File: src/rtl/mram_pkg.sv
// Shared state type, widths and timing defaults for the MRAM bus controller.
package mram_pkg;

  localparam int unsigned ADDR_W     = 12;
  localparam int unsigned DATA_W     = 16;
  localparam int unsigned DEV_ADDR_W = 16;
  localparam int unsigned TCNT_W     = 4;

  localparam int unsigned T_ACC_DEF = 4;
  localparam int unsigned T_SU_DEF  = 4;
  localparam int unsigned T_HLD_DEF = 2;

  typedef enum logic [2:0] {
    IDLE,
    RD_ACC,
    RD_DONE,
    WR_SU,
    WR_PULSE,
    WR_HLD,
    TURN
  } mram_state_e;

  // A phase of N cycles is timed by loading N-1 and leaving when the timer reads zero.
  function automatic logic [TCNT_W-1:0] phase_load(input int unsigned cycles);
    return TCNT_W'(cycles - 1);
  endfunction

endpackage

File: src/rtl/mram_tcount.sv
// Phase timer: loads a cycle count, decrements to zero and flags zero.
module mram_tcount
  import mram_pkg::*;
(
  input  logic              i_clk,
  input  logic              i_rst,
  input  logic              i_load,
  input  logic [TCNT_W-1:0] i_load_val,
  output logic              o_zero
);

  logic [TCNT_W-1:0] r_cnt;

  always_ff @(posedge i_clk) begin
    if (i_rst) begin
      r_cnt <= '0;
    end else if (i_load) begin
      r_cnt <= i_load_val;
    end else if (r_cnt != '0) begin
      r_cnt <= r_cnt - TCNT_W'(1);
    end
  end

  assign o_zero = (r_cnt == '0);

endmodule

File: src/rtl/mram_bus_ctrl.sv
// Request/response front end driving an asynchronous MRAM with programmable
// setup, strobe and hold phases; every device-facing output is registered.
module mram_bus_ctrl
  import mram_pkg::*;
#(
  parameter int unsigned T_ACC = T_ACC_DEF,
  parameter int unsigned T_SU  = T_SU_DEF,
  parameter int unsigned T_HLD = T_HLD_DEF
) (
  input  logic                  SIM_CLK,
  input  logic                  SIM_RST,
  input  logic                  req_valid,
  output logic                  req_ready,
  input  logic                  req_write,
  input  logic [ADDR_W-1:0]     req_addr,
  input  logic [DATA_W-1:0]     req_wdata,
  input  logic [1:0]            req_be,
  output logic                  resp_valid,
  output logic [DATA_W-1:0]     resp_rdata,
  output logic                  mram_e_n,
  output logic                  mram_g_n,
  output logic                  mram_w_n,
  output logic                  mram_lb_n,
  output logic                  mram_ub_n,
  output logic [DEV_ADDR_W-1:0] mram_addr,
  output logic [DATA_W-1:0]     mram_dq_out,
  output logic                  mram_dq_oe,
  input  logic [DATA_W-1:0]     mram_dq_in,
  output logic                  busy
);

  mram_state_e       r_state;
  logic [DATA_W-1:0] r_cap;
  logic              w_load;
  logic [TCNT_W-1:0] w_load_val;
  logic              w_zero;

  // The timer is reloaded on the same edge that enters the phase it times;
  // IDLE keeps it primed for whichever access might be accepted next.
  always_comb begin
    w_load     = 1'b0;
    w_load_val = '0;
    unique case (r_state)
      IDLE: begin
        w_load     = 1'b1;
        w_load_val = req_write ? phase_load(T_SU) : phase_load(T_ACC);
      end
      WR_SU: begin
        w_load     = w_zero;
        w_load_val = phase_load(T_ACC);
      end
      WR_PULSE: begin
        w_load     = w_zero;
        w_load_val = phase_load(T_HLD);
      end
      default: ;
    endcase
  end

  mram_tcount u_tcount (
    .i_clk      (SIM_CLK),
    .i_rst      (SIM_RST),
    .i_load     (w_load),
    .i_load_val (w_load_val),
    .o_zero     (w_zero)
  );

  always_ff @(posedge SIM_CLK) begin
    if (SIM_RST) begin
      r_state     <= IDLE;
      r_cap       <= '0;
      req_ready   <= 1'b1;
      busy        <= 1'b0;
      resp_valid  <= 1'b0;
      resp_rdata  <= '0;
      mram_e_n    <= 1'b1;
      mram_g_n    <= 1'b1;
      mram_w_n    <= 1'b1;
      mram_lb_n   <= 1'b1;
      mram_ub_n   <= 1'b1;
      mram_addr   <= '0;
      mram_dq_out <= '0;
      mram_dq_oe  <= 1'b0;
    end else begin
      resp_valid <= 1'b0;
      unique case (r_state)
        IDLE: begin
          if (req_valid) begin
            req_ready <= 1'b0;
            busy      <= 1'b1;
            mram_e_n  <= 1'b0;
            mram_addr <= DEV_ADDR_W'(req_addr);
            if (req_write) begin
              r_state     <= WR_SU;
              mram_dq_out <= req_wdata;
              mram_dq_oe  <= 1'b1;
              mram_lb_n   <= ~req_be[0];
              mram_ub_n   <= ~req_be[1];
            end else begin
              r_state   <= RD_ACC;
              mram_g_n  <= 1'b0;
              mram_lb_n <= 1'b0;
              mram_ub_n <= 1'b0;
            end
          end
        end
        RD_ACC: begin
          if (w_zero) begin
            r_state   <= RD_DONE;
            r_cap     <= mram_dq_in;
            mram_e_n  <= 1'b1;
            mram_g_n  <= 1'b1;
            mram_lb_n <= 1'b1;
            mram_ub_n <= 1'b1;
          end
        end
        RD_DONE: begin
          r_state    <= TURN;
          resp_valid <= 1'b1;
          resp_rdata <= r_cap;
        end
        WR_SU: begin
          if (w_zero) begin
            r_state  <= WR_PULSE;
            mram_w_n <= 1'b0;
          end
        end
        WR_PULSE: begin
          if (w_zero) begin
            r_state  <= WR_HLD;
            mram_w_n <= 1'b1;
          end
        end
        WR_HLD: begin
          if (w_zero) begin
            r_state    <= TURN;
            mram_e_n   <= 1'b1;
            mram_lb_n  <= 1'b1;
            mram_ub_n  <= 1'b1;
            mram_dq_oe <= 1'b0;
          end
        end
        TURN: begin
          r_state   <= IDLE;
          req_ready <= 1'b1;
          busy      <= 1'b0;
        end
        default: r_state <= IDLE;
      endcase
    end
  end

endmodule

File: config.mk
export PLATFORM = ihp-sg13g2
export DESIGN_NAME = mram_bus_ctrl
export DESIGN_NICKNAME = d
export VERILOG_FILES = /design/src/rtl/mram_pkg.sv /design/src/rtl/mram_tcount.sv /design/src/rtl/mram_bus_ctrl.sv
export SDC_FILE = /design/constraint.sdc
export NUM_CORES = 1
export LEC_CHECK = 0
export BUFFER_PORTS_ARGS = -buffer_cell sg13g2_buf_2
export CAP_MARGIN = 20
export CORE_ASPECT_RATIO = 1.25
export CORE_MARGIN = 25
export CORE_UTILIZATION = 52
export DETAILED_ROUTE_END_ITERATION = 8
export PLACE_DENSITY = 0.9
export SETUP_SLACK_MARGIN = 0.3
export SKIP_CTS_REPAIR_TIMING = 1
export SLEW_MARGIN = 20
export SYNTH_ARGS = -nofsm -noshare
export SYNTH_HDL_FRONTEND = slang
export SYNTH_SLANG_ARGS = --single-unit
File: constraint.sdc
create_clock -name SIM_CLK -period 1.3 [get_ports SIM_CLK]
set_input_delay 0.065 -clock SIM_CLK [delete_from_list [all_inputs] [get_ports SIM_CLK]]
set_output_delay 0.065 -clock SIM_CLK [all_outputs]
set_load 0.01 [all_outputs]
==> impl_metrics.yaml, run 1 <==
run_status:
  status: "finished, violations left"
  violations: "max-fanout violations"
worst_setup_path:
  startpoint_type: "register"
  critPathSlowestCell: "or4_1"
  crit_end: "r_cap[9]$_SDFFE_PP0P_"
  max_stage_delay_ns: 0.23
  r2r-start: "u_tcount.r_cnt[0]$_SDFFE_PP0P_"
  cp_num_cells: 6
  end_kind: "register"
  worstRegToRegCells: 6
  required_ns: 1.50
  path_cells: "or4_1 > nor4_2 > buf_8 > buf_8 > nand2b_1 > a21oi_2"
  reg2reg_slack_ns: 0.18
  cpMostUsedCell: "buf_8"
  rr_endpoint: "r_cap[9]$_SDFFE_PP0P_"
  critPathTopFamily: "simple AND/OR/NAND/NOR gates"
  crit_fanout: 8
  path_class: "register to register"
  arrival_ns: 1.33
  cp-startpoint: "u_tcount.r_cnt[0]$_SDFFE_PP0P_"
  cp_num_buf_inv: 2
place:
  io_buffers: 102
  gp_congestion: 0.574
  place_hpwl_um: 11000
floorplanning:
  dieArea_sq_um: 25600
  tap_cells: 0
  ioPinCount: 107
  start_util_pct: 53.3
  std_cell_rows: 32
  die-height_um: 173
  core_sq_um: 11800
  die_x_um: 148
power:
  leakage_nw: 230
  intPower_w: 0.00542
  p_seq_share_pct: 52.7
  powerDensity_nw_per_um2: 755
  combinationalPowerShare_pct: 25.7
  p_sw_w: 0.00173
  sw_frac_of_total_pct: 24.2
  ir_worst_vdd_uv: 14700
  clkPwrFrac_pct: 21.6
synthesis:
  synth.avg_cell_area_sq_um: 17.4
  synth_warnings: 1
  yosys.cell_types.count: 27
  yosysSeqAreaShare_pct: 59.3
  ys_ff_latch: 76
  syn_inst: 361
  synth_area_sq_um: 6280
  synth-main-ff-cell: "dfrbpq_1"
layout:
  fillers: 415
  postLayoutCoreUtil_pct: 80.4
  drive_above_1_share_pct: 30.2
  area_delta_synth_final_pct: 50.9
  fin_nets: 701
  diodes: 0
sta:
  fmax_mhz: 890
  hold_viol_final: 0
  setup_violations: 0
  worst_slew_pin_slew_ns: 0.228
  drv_slew: 0
  setup_tns_ns: 0
  period_needed_ns: 1.12
  rsz0062_at_grt: "true"
  period_share_pct: 86.4
  drv_fanout: 1
  max-slew-margin-rel_pct: 90.9
  fin_worst_skew_ns: 0.00299
  holdWs_ns: 0.0217
clock_network:
  path_clk_slew_ns: 0.03
  root_buffer: "buf_4"
  cts_buffers: 17
  cts_tree: "done"
  cts_buffer_depth: 2
  cts_max_level: 4
  cts.sinks: 76
  clkLatencyLatePin_ns: 0.33
route:
  avgRoutedWirePerCell_um: 26.1
  wl_um: 17000
  vias_per_cell: 5.39
  vias: 3518
  drt_iter0_markers: 213
  ant_nets: 0
  dr.pass1.iters: 4
  drc: 0
min_path:
  min-delay-path-class: "input port to register"
  holdCritStartpoint: "req_valid"
grt:
  grt_max_degree: 17
  grt_pass1_wl_um: 20700
  first_global_vias: 3083
  grt_antenna_before_repair: 0
  grtUsageTotal_pct: 7.28
  grt_overflow: 0
run:
  drv_cap: 0
how the worst min path moves through the flow:
stage | endpoint | slack [ns] | cells past startpoint
finish | r_state[1]$_SDFFE_PP0P_ | 0.02 | 3
global route | r_state[1]$_SDFFE_PP0P_ | 0.02 | 3
CTS | r_cap[7]$_SDFFE_PP0P_ | -0.11 | 3
detailed placement | r_cap[7]$_SDFFE_PP0P_ | 0.24 | 3
global placement | r_cap[10]$_SDFFE_PP0P_ | 0.23 | 3
floorplan | r_cap[10]$_SDFFE_PP0P_ | 0.16 | 2
synthesized netlist by cell type (4+ instances only):
library cell | number | area (sq um)
a21oi_1 | 54 | 490
a21oi_2 | 16 | 232
a221oi_1 | 4 | 58.1
and2_1 | 5 | 45.4
buf_1 | 18 | 131
buf_2 | 5 | 45.4
buf_8 | 4 | 94.3
dfrbpq_1 | 76 | 3720
inv_1 | 7 | 38.1
nand2_1 | 104 | 755
nand2_2 | 9 | 98.0
nand2b_1 | 18 | 163
nand3_1 | 6 | 54.4
nor2_1 | 6 | 43.5
o21ai_1 | 13 | 118
logic make-up (layout without fill, tap and decap cells):
| kind of cell | count (synthesis) | in the layout | synth area share, % |
|---|---|---|---|
| buffers and inverters | 35 | 249 | 5.14 |
| AO/OA/AOI/OAI | 87 | 87 | 14.3 |
| AND/OR/NAND/NOR | 161 | 161 | 21.1 |
| flip-flops | 76 | 76 | 59.3 |
| other | 2 | 80 | 0.231 |
registers in the layout, indices dropped and copies added, names as in the netlist:
register	cells
busy	1
mram_addr	12
mram_dq_oe	1
mram_dq_out	16
mram_e_n	1
mram_g_n	1
mram_lb_n	1
mram_ub_n	1
mram_w_n	1
r_cap	16
r_state	3
req_ready	1
resp_rdata	16
resp_valid	1
u_tcount.r_cnt	4
layer usage:
layer   routed length, um  track usage (%)  vias to the layer above
Metal4                843           0.0526                        0
Metal2               9880             19.2                     1610
Metal3               6310             10.7                      149
Metal1                  -                -                     1759
Metal5                  0                0                        -
worst min-delay path, cell delays in order:
cell      delay [ns]
buf_2           0.09
o21ai_1         0.09
a221oi_1        0.07
placed cells by master (no fill, tap or decap), drive strengths merged:
| cell type | count |
|---|---|
| nand3b | 2 |
| nor2 | 7 |
| dlygate4sd3 | 48 |
| o21ai | 13 |
| nor3 | 1 |
| or4 | 1 |
| nand2b | 18 |
| and2 | 5 |
| nor2b | 2 |
| a21oi | 70 |
| buf | 190 |
| tielo | 4 |
| tiehi | 76 |
| or2 | 1 |
| dfrbpq | 76 |
| inv | 11 |
| nand4 | 2 |
| nand3 | 6 |
| a221oi | 4 |
| nor4 | 3 |
| nand2 | 113 |
area by class of cell:
type / instances / area, sq um / share of cell area [%]
Clock buffer: 17 / 392 / 4.13
Clock inverter: 4 / 21.8 / 0.230
Multi-Input combinational cell: 248 / 2310 / 24.4
Tie cell: 80 / 581 / 6.12
Sequential cell: 76 / 3730 / 39.4
Inverter: 7 / 41.7 / 0.440
Timing Repair Buffer: 221 / 2400 / 25.3
per-stage QoR:
step / std cells / cell area (sq um) / power, W / worst slack [ns]
6_report: 653 / 9480 / 0.00715 / 0.177
5_1_grt: 653 / 9480 / 0.00745 / 0.111
4_1_cts: 569 / 8230 / 0.00666 / 0.113
3_5_place_dp: 548 / 7820 / 0.00513 / 0.129
3_3_place_gp: 548 / 7820 / 0.00508 / 0.190
2_1_floorplan: 439 / 6850 / 0.00466 / 0.141
power by group through the flow:
stage | sequential [W] | clock (W) | combinational [W]
6_report | 0.00377 | 0.00155 | 0.00184
5_1_grt | 0.00379 | 0.00166 | 0.00200
4_1_cts | 0.00377 | 0.00155 | 0.00134
3_5_place_dp | 0.00380 | 0 | 0.00134
3_3_place_gp | 0.00378 | 0 | 0.00130
2_1_floorplan | 0.00378 | 0 | 0.000878
No activity file was read; power rests on OpenSTA's default activity.
==> inputs of run 2 (changes only) <==
--- a/config.mk
+++ b/config.mk
@@ -7,7 +7,6 @@
 export LEC_CHECK = 0
 export BUFFER_PORTS_ARGS = -buffer_cell sg13g2_buf_2
 export CAP_MARGIN = 20
-export CORE_ASPECT_RATIO = 1.25
 export CORE_MARGIN = 25
 export CORE_UTILIZATION = 52
 export DETAILED_ROUTE_END_ITERATION = 8
==> run 2 against run 1 <==
Sequential power is essentially flat. The flow still finishes with violations (max-fanout violations). Cell count fell by 0.46%. Via count rose by 0.88%. Clock skew is essentially flat. Power is 1.6% higher. Register-to-register slack worse by 0.12 ns. Cell area rose by 1.2%. Die area is 0.27% lower. Clock power about the same.
==> impl_metrics.yaml, run 2 (synthesis results as in run 1) <==
grt:
  grt_overflow: 0
  grt_antenna_before_repair: 0
  grtUsageTotal_pct: 7.15
  first_global_vias: 3024
  grt_pass1_wl_um: 20400
  grt_max_degree: 17
clock_network:
  cts_buffers: 17
  path_clk_slew_ns: 0.03
  cts_buffer_depth: 2
  cts_tree: "done"
  clkLatencyLatePin_ns: 0.33
  cts.sinks: 76
  cts_max_level: 4
  root_buffer: "buf_4"
power:
  leakage_nw: 214
  intPower_w: 0.00547
  clkPwrFrac_pct: 21.5
  sw_frac_of_total_pct: 24.7
  ir_worst_vdd_uv: 11500
  p_sw_w: 0.00180
  combinationalPowerShare_pct: 26.4
  powerDensity_nw_per_um2: 757
  p_seq_share_pct: 52.1
route:
  wl_metal2_um: 9970
  vias: 3549
  route.metal3.wl_um: 6620
  ant_nets: 0
  metal4_length_um: 1400
  drt_iter0_markers: 241
  dr.pass1.iters: 4
  avgRoutedWirePerCell_um: 27.7
  wl_um: 18000
  drc: 0
  vias_per_cell: 5.46
sta:
  fmax_mhz: 806
  period_needed_ns: 1.24
  fin_worst_skew_ns: 0.00328
  period_share_pct: 95.4
  worst_slew_pin_slew_ns: 0.263
  rsz0062_at_grt: "true"
  setup_tns_ns: 0
  max-slew-margin-rel_pct: 89.5
  hold_viol_final: 0
  drv_slew: 0
  setup_violations: 0
  drv_fanout: 1
layout:
  reg.largest.list: "mram_dq_out (16), r_cap (16), resp_rdata (16)"
  diodes: 0
  drive_above_1_share_pct: 34.0
  layout_common_cells: "buf_2 (115), nand2_1 (84), tiehi (76)"
  fin_cells: 650
  area_delta_synth_final_pct: 52.7
  fin_nets: 698
  final_common_cell: "buf_2"
  fillers: 390
place:
  gp_congestion: 0.571
  io_buffers: 102
  place_inst: 550
  place_hpwl_um: 10900
floorplanning:
  dieArea_sq_um: 25600
  start_util_pct: 54.2
  die_x_um: 160
  ioPinCount: 107
  core_sq_um: 11600
  tap_cells: 0
  die-height_um: 160
  std_cell_rows: 28
worst_setup_path:
  arrival_ns: 1.44
  crit_fanout: 8
  required_ns: 1.50
  path_class: "register to register"
  startpoint_type: "register"
  end_kind: "register"
run:
  drv_cap: 0
min_path:
  min-delay-path-class: "input port to register"
run_status:
  status: "finished, violations left"
  violations: "max-fanout violations"
==> run 2: worst paths after layout <==
check	from	endpoint	slack, ns	cells after the start
setup / recovery	u_tcount.r_cnt[1]$_SDFFE_PP0P_	r_cap[3]$_SDFFE_PP0P_	0.06	6
hold / removal	mram_dq_in[7]	r_cap[7]$_SDFFE_PP0P_	0.28	4
setup reg to reg	u_tcount.r_cnt[1]$_SDFFE_PP0P_	r_cap[3]$_SDFFE_PP0P_	0.06	6
hold reg to reg	mram_addr[10]$_SDFFE_PP0P_	mram_addr[10]$_SDFFE_PP0P_	0.30	2
==> run 2: cell type report <==
cell class	instances	area (sq um)	share of cell area (%)
multi-input combinational	248	2390	24.9
sequential	76	3740	38.9
tie	80	581	6.05
clock buffer	17	392	4.09
inverter	7	39.9	0.416
clock inverter	4	21.8	0.227
timing repair buffer	218	2430	25.4
==> run 2: per-stage QoR <==
step                hold WS (ns)  cell area (sq um)  util [%]  setup WS, ns  total power (W)
detailed placement         0.237               7810      67.4        0.0358          0.00511
global placement           0.234               7800      67.3         0.102          0.00505
finish                     0.278               9590      82.8        0.0595          0.00727
CTS                       -0.116               8220      71.0        0.0277          0.00665
global route               0.259               9590      82.8        0.0106          0.00757
floorplan                  0.164               6850         -         0.141          0.00466
==> run 2: power by group through the flow <==
stage | clock (W) | combinational (W) | sequential [W]
after detailed placement | 0 | 0.00132 | 0.00380
final | 0.00156 | 0.00192 | 0.00379
after CTS | 0.00156 | 0.00132 | 0.00377
after global placement | 0 | 0.00127 | 0.00378
after floorplan | 0 | 0.000878 | 0.00378
after global routing | 0.00168 | 0.00208 | 0.00381
==> run 2: per-layer routing <==
metal	vias up	track usage, %	part of all wire (%)
Metal5	-	0	0.039
Metal4	2	0	7.8
Metal3	165	10.8	37
Metal2	1639	18.8	55
Metal1	1743	-	-
==> run 2: worst max-delay path, cell delays in order, from the launching register on <==
cell	delay, ns
dfrbpq_2	0.21
or4_1	0.26
nor4_2	0.22
buf_4	0.18
buf_8	0.09
nand2b_1	0.09
a21oi_2	0.06
==> inputs of run 3 (changes only) <==
--- a/config.mk
+++ b/config.mk
@@ -10,7 +10,7 @@
 export CORE_MARGIN = 25
 export CORE_UTILIZATION = 52
 export DETAILED_ROUTE_END_ITERATION = 8
-export PLACE_DENSITY = 0.9
+export PLACE_DENSITY = 0.86
 export SETUP_SLACK_MARGIN = 0.3
 export SKIP_CTS_REPAIR_TIMING = 1
 export SLEW_MARGIN = 20
==> run 3 against run 2 <==
The flow still finishes with violations (max-fanout violations). Count of clock-buffer cells in the layout up 11. Register-to-register slack better by 0.08 ns. Worst setup slack better by 0.076 ns. Critical path type unchanged. Highest routed layer is now Metal4.
==> impl_metrics.yaml, run 3 (synthesis results as in run 1) <==
sta:
  period_needed_ns: 1.16
  setup_violations: 0
  worst_slew_pin_slew_ns: 0.214
  rsz0062_at_grt: "true"
  fin_worst_skew_ns: 0.00371
  period_share_pct: 89.5
  max-slew-margin-rel_pct: 91.4
  drv_slew: 0
  hold_viol_final: 0
  drv_fanout: 1
  setup_tns_ns: 0
  fmax_mhz: 859
floorplanning:
  die_x_um: 160
  ioPinCount: 107
  start_util_pct: 54.2
  tap_cells: 0
  std_cell_rows: 28
  dieArea_sq_um: 25600
  die-height_um: 160
  core_sq_um: 11600
min_path:
  hold_depth: 3
  min-delay-path-class: "input port to register"
place:
  gp_congestion: 0.597
  io_buffers: 102
  place_hpwl_um: 10900
  post_dp_cell_area_sq_um: 7830
run:
  drv_cap: 0
grt:
  grt_pass1_wl_um: 20400
  grtUsageTotal_pct: 7.08
  grt_antenna_before_repair: 0
  first_global_vias: 3099
  grt_overflow: 0
  grt_max_degree: 17
worst_setup_path:
  critPathTopFamily: "simple AND/OR/NAND/NOR gates"
  critPathSlowestCell: "nor4_2"
  crit_fanout: 6
  path_class: "register to register"
  cp_num_cells: 6
  worstRegToRegCells: 6
  path_cells: "or4_1 > nor4_2 > buf_2 > buf_8 > nand2b_1 > a21oi_2"
  cp_num_buf_inv: 2
  max_stage_delay_ns: 0.23
  required_ns: 1.51
  startpoint_type: "register"
  arrival_ns: 1.38
  end_kind: "register"
layout:
  final_common_cell: "buf_2"
  area_delta_synth_final_pct: 52.4
  final_area_sq_um: 9570
  reg.largest.list: "mram_dq_out (16), r_cap (16), resp_rdata (16)"
  diodes: 0
  drive_above_1_share_pct: 29.4
  fin_nets: 696
  layout_common_cells: "buf_2 (112), nand2_1 (98), tiehi (76)"
  fillers: 421
power:
  leakage_nw: 209
  clkPwrFrac_pct: 22.7
  intPower_w: 0.00554
  p_sw_w: 0.00168
  combinationalPowerShare_pct: 25.1
  sw_frac_of_total_pct: 23.3
  ir_worst_vdd_uv: 13300
  powerDensity_nw_per_um2: 754
  p_seq_share_pct: 52.1
route:
  drt_iter0_markers: 156
  wl_um: 15800
  avgRoutedWirePerCell_um: 24.0
  drc: 0
  vias: 3395
  ant_nets: 0
  dr.pass1.iters: 4
  vias_per_cell: 5.15
clock_network:
  root_buffer: "buf_4"
  cts.sinks: 76
  clkLatencyLatePin_ns: 0.33
  path_clk_slew_ns: 0.03
  cts_buffers: 17
  cts_buffer_depth: 2
  cts_max_level: 4
  cts_tree: "done"
run_status:
  status: "finished, violations left"
  violations: "max-fanout violations"
## run 3: cell types whose count changed in the layout (fill, tap and decap cells not counted), moves of 5 or more
| cell | change |
|---|---|
| a21oi_2 | -9 |
| buf_1 | +11 |
| nand2_2 | -14 |
| nand2_1 | +14 |
| buf_8 | +5 |
| a21oi_1 | +9 |
## run 3: worst reg2reg max path, stage delays in order, from the launching register on
cell and delay [ns]:
dfrbpq_2 0.20, or4_1 0.22, nor4_2 0.23, buf_2 0.16
buf_8 0.09, nand2b_1 0.08, a21oi_2 0.06
## run 3: power by group through the flow
stage                     clock, W  combinational, W  sequential [W]
after floorplan                  0          0.000878         0.00378
after global placement           0           0.00128         0.00378
after detailed placement         0           0.00132         0.00380
after CTS                  0.00168           0.00133         0.00377
after global routing       0.00178           0.00197         0.00379
final                      0.00164           0.00182         0.00376
## run 3: layout make-up
class	count	area (sq um)	share of cell area, %
clock buffers	28	472	4.93
clock inverters	4	21.8	0.227
inverters	7	38.1	0.398
multi-input cells	248	2300	24.0
flip-flops and latches	76	3730	39.0
tie cells	80	581	6.06
repair buffers	216	2430	25.4
## run 3: routing by layer
metal	track usage (%)	wire length, um	vias to the layer above
Metal4	0.210	758	0
Metal1	-	-	1757
Metal5	0	0	-
Metal3	10.6	6030	125
Metal2	18.5	9060	1513
## run 3: path summary, 6_finish.rpt
| path | from | to | slack [ns] |
|---|---|---|---|
| max | u_tcount.r_cnt[2]$_SDFFE_PP0P_ | r_cap[12]$_SDFFE_PP0P_ | 0.14 |
| min | req_valid | r_state[1]$_SDFFE_PP0P_ | 0.02 |
| max reg2reg | u_tcount.r_cnt[2]$_SDFFE_PP0P_ | r_cap[12]$_SDFFE_PP0P_ | 0.14 |
| min reg2reg | r_cap[5]$_SDFFE_PP0P_ | resp_rdata[5]$_SDFFE_PP0P_ | 0.29 |
## run 3: per-stage QoR
step	total power, W	utilization [%]	setup WS [ns]	std cells	hold slack, ns
detailed placement	0.00512	67.6	0.0809	552	0.238
floorplan	0.00466	-	0.141	439	0.164
global route	0.00754	82.7	0.0953	659	0.0156
finish	0.00722	82.7	0.136	659	0.0165
CTS	0.00677	71.8	0.0631	584	-0.111
global placement	0.00507	67.6	0.150	552	0.233
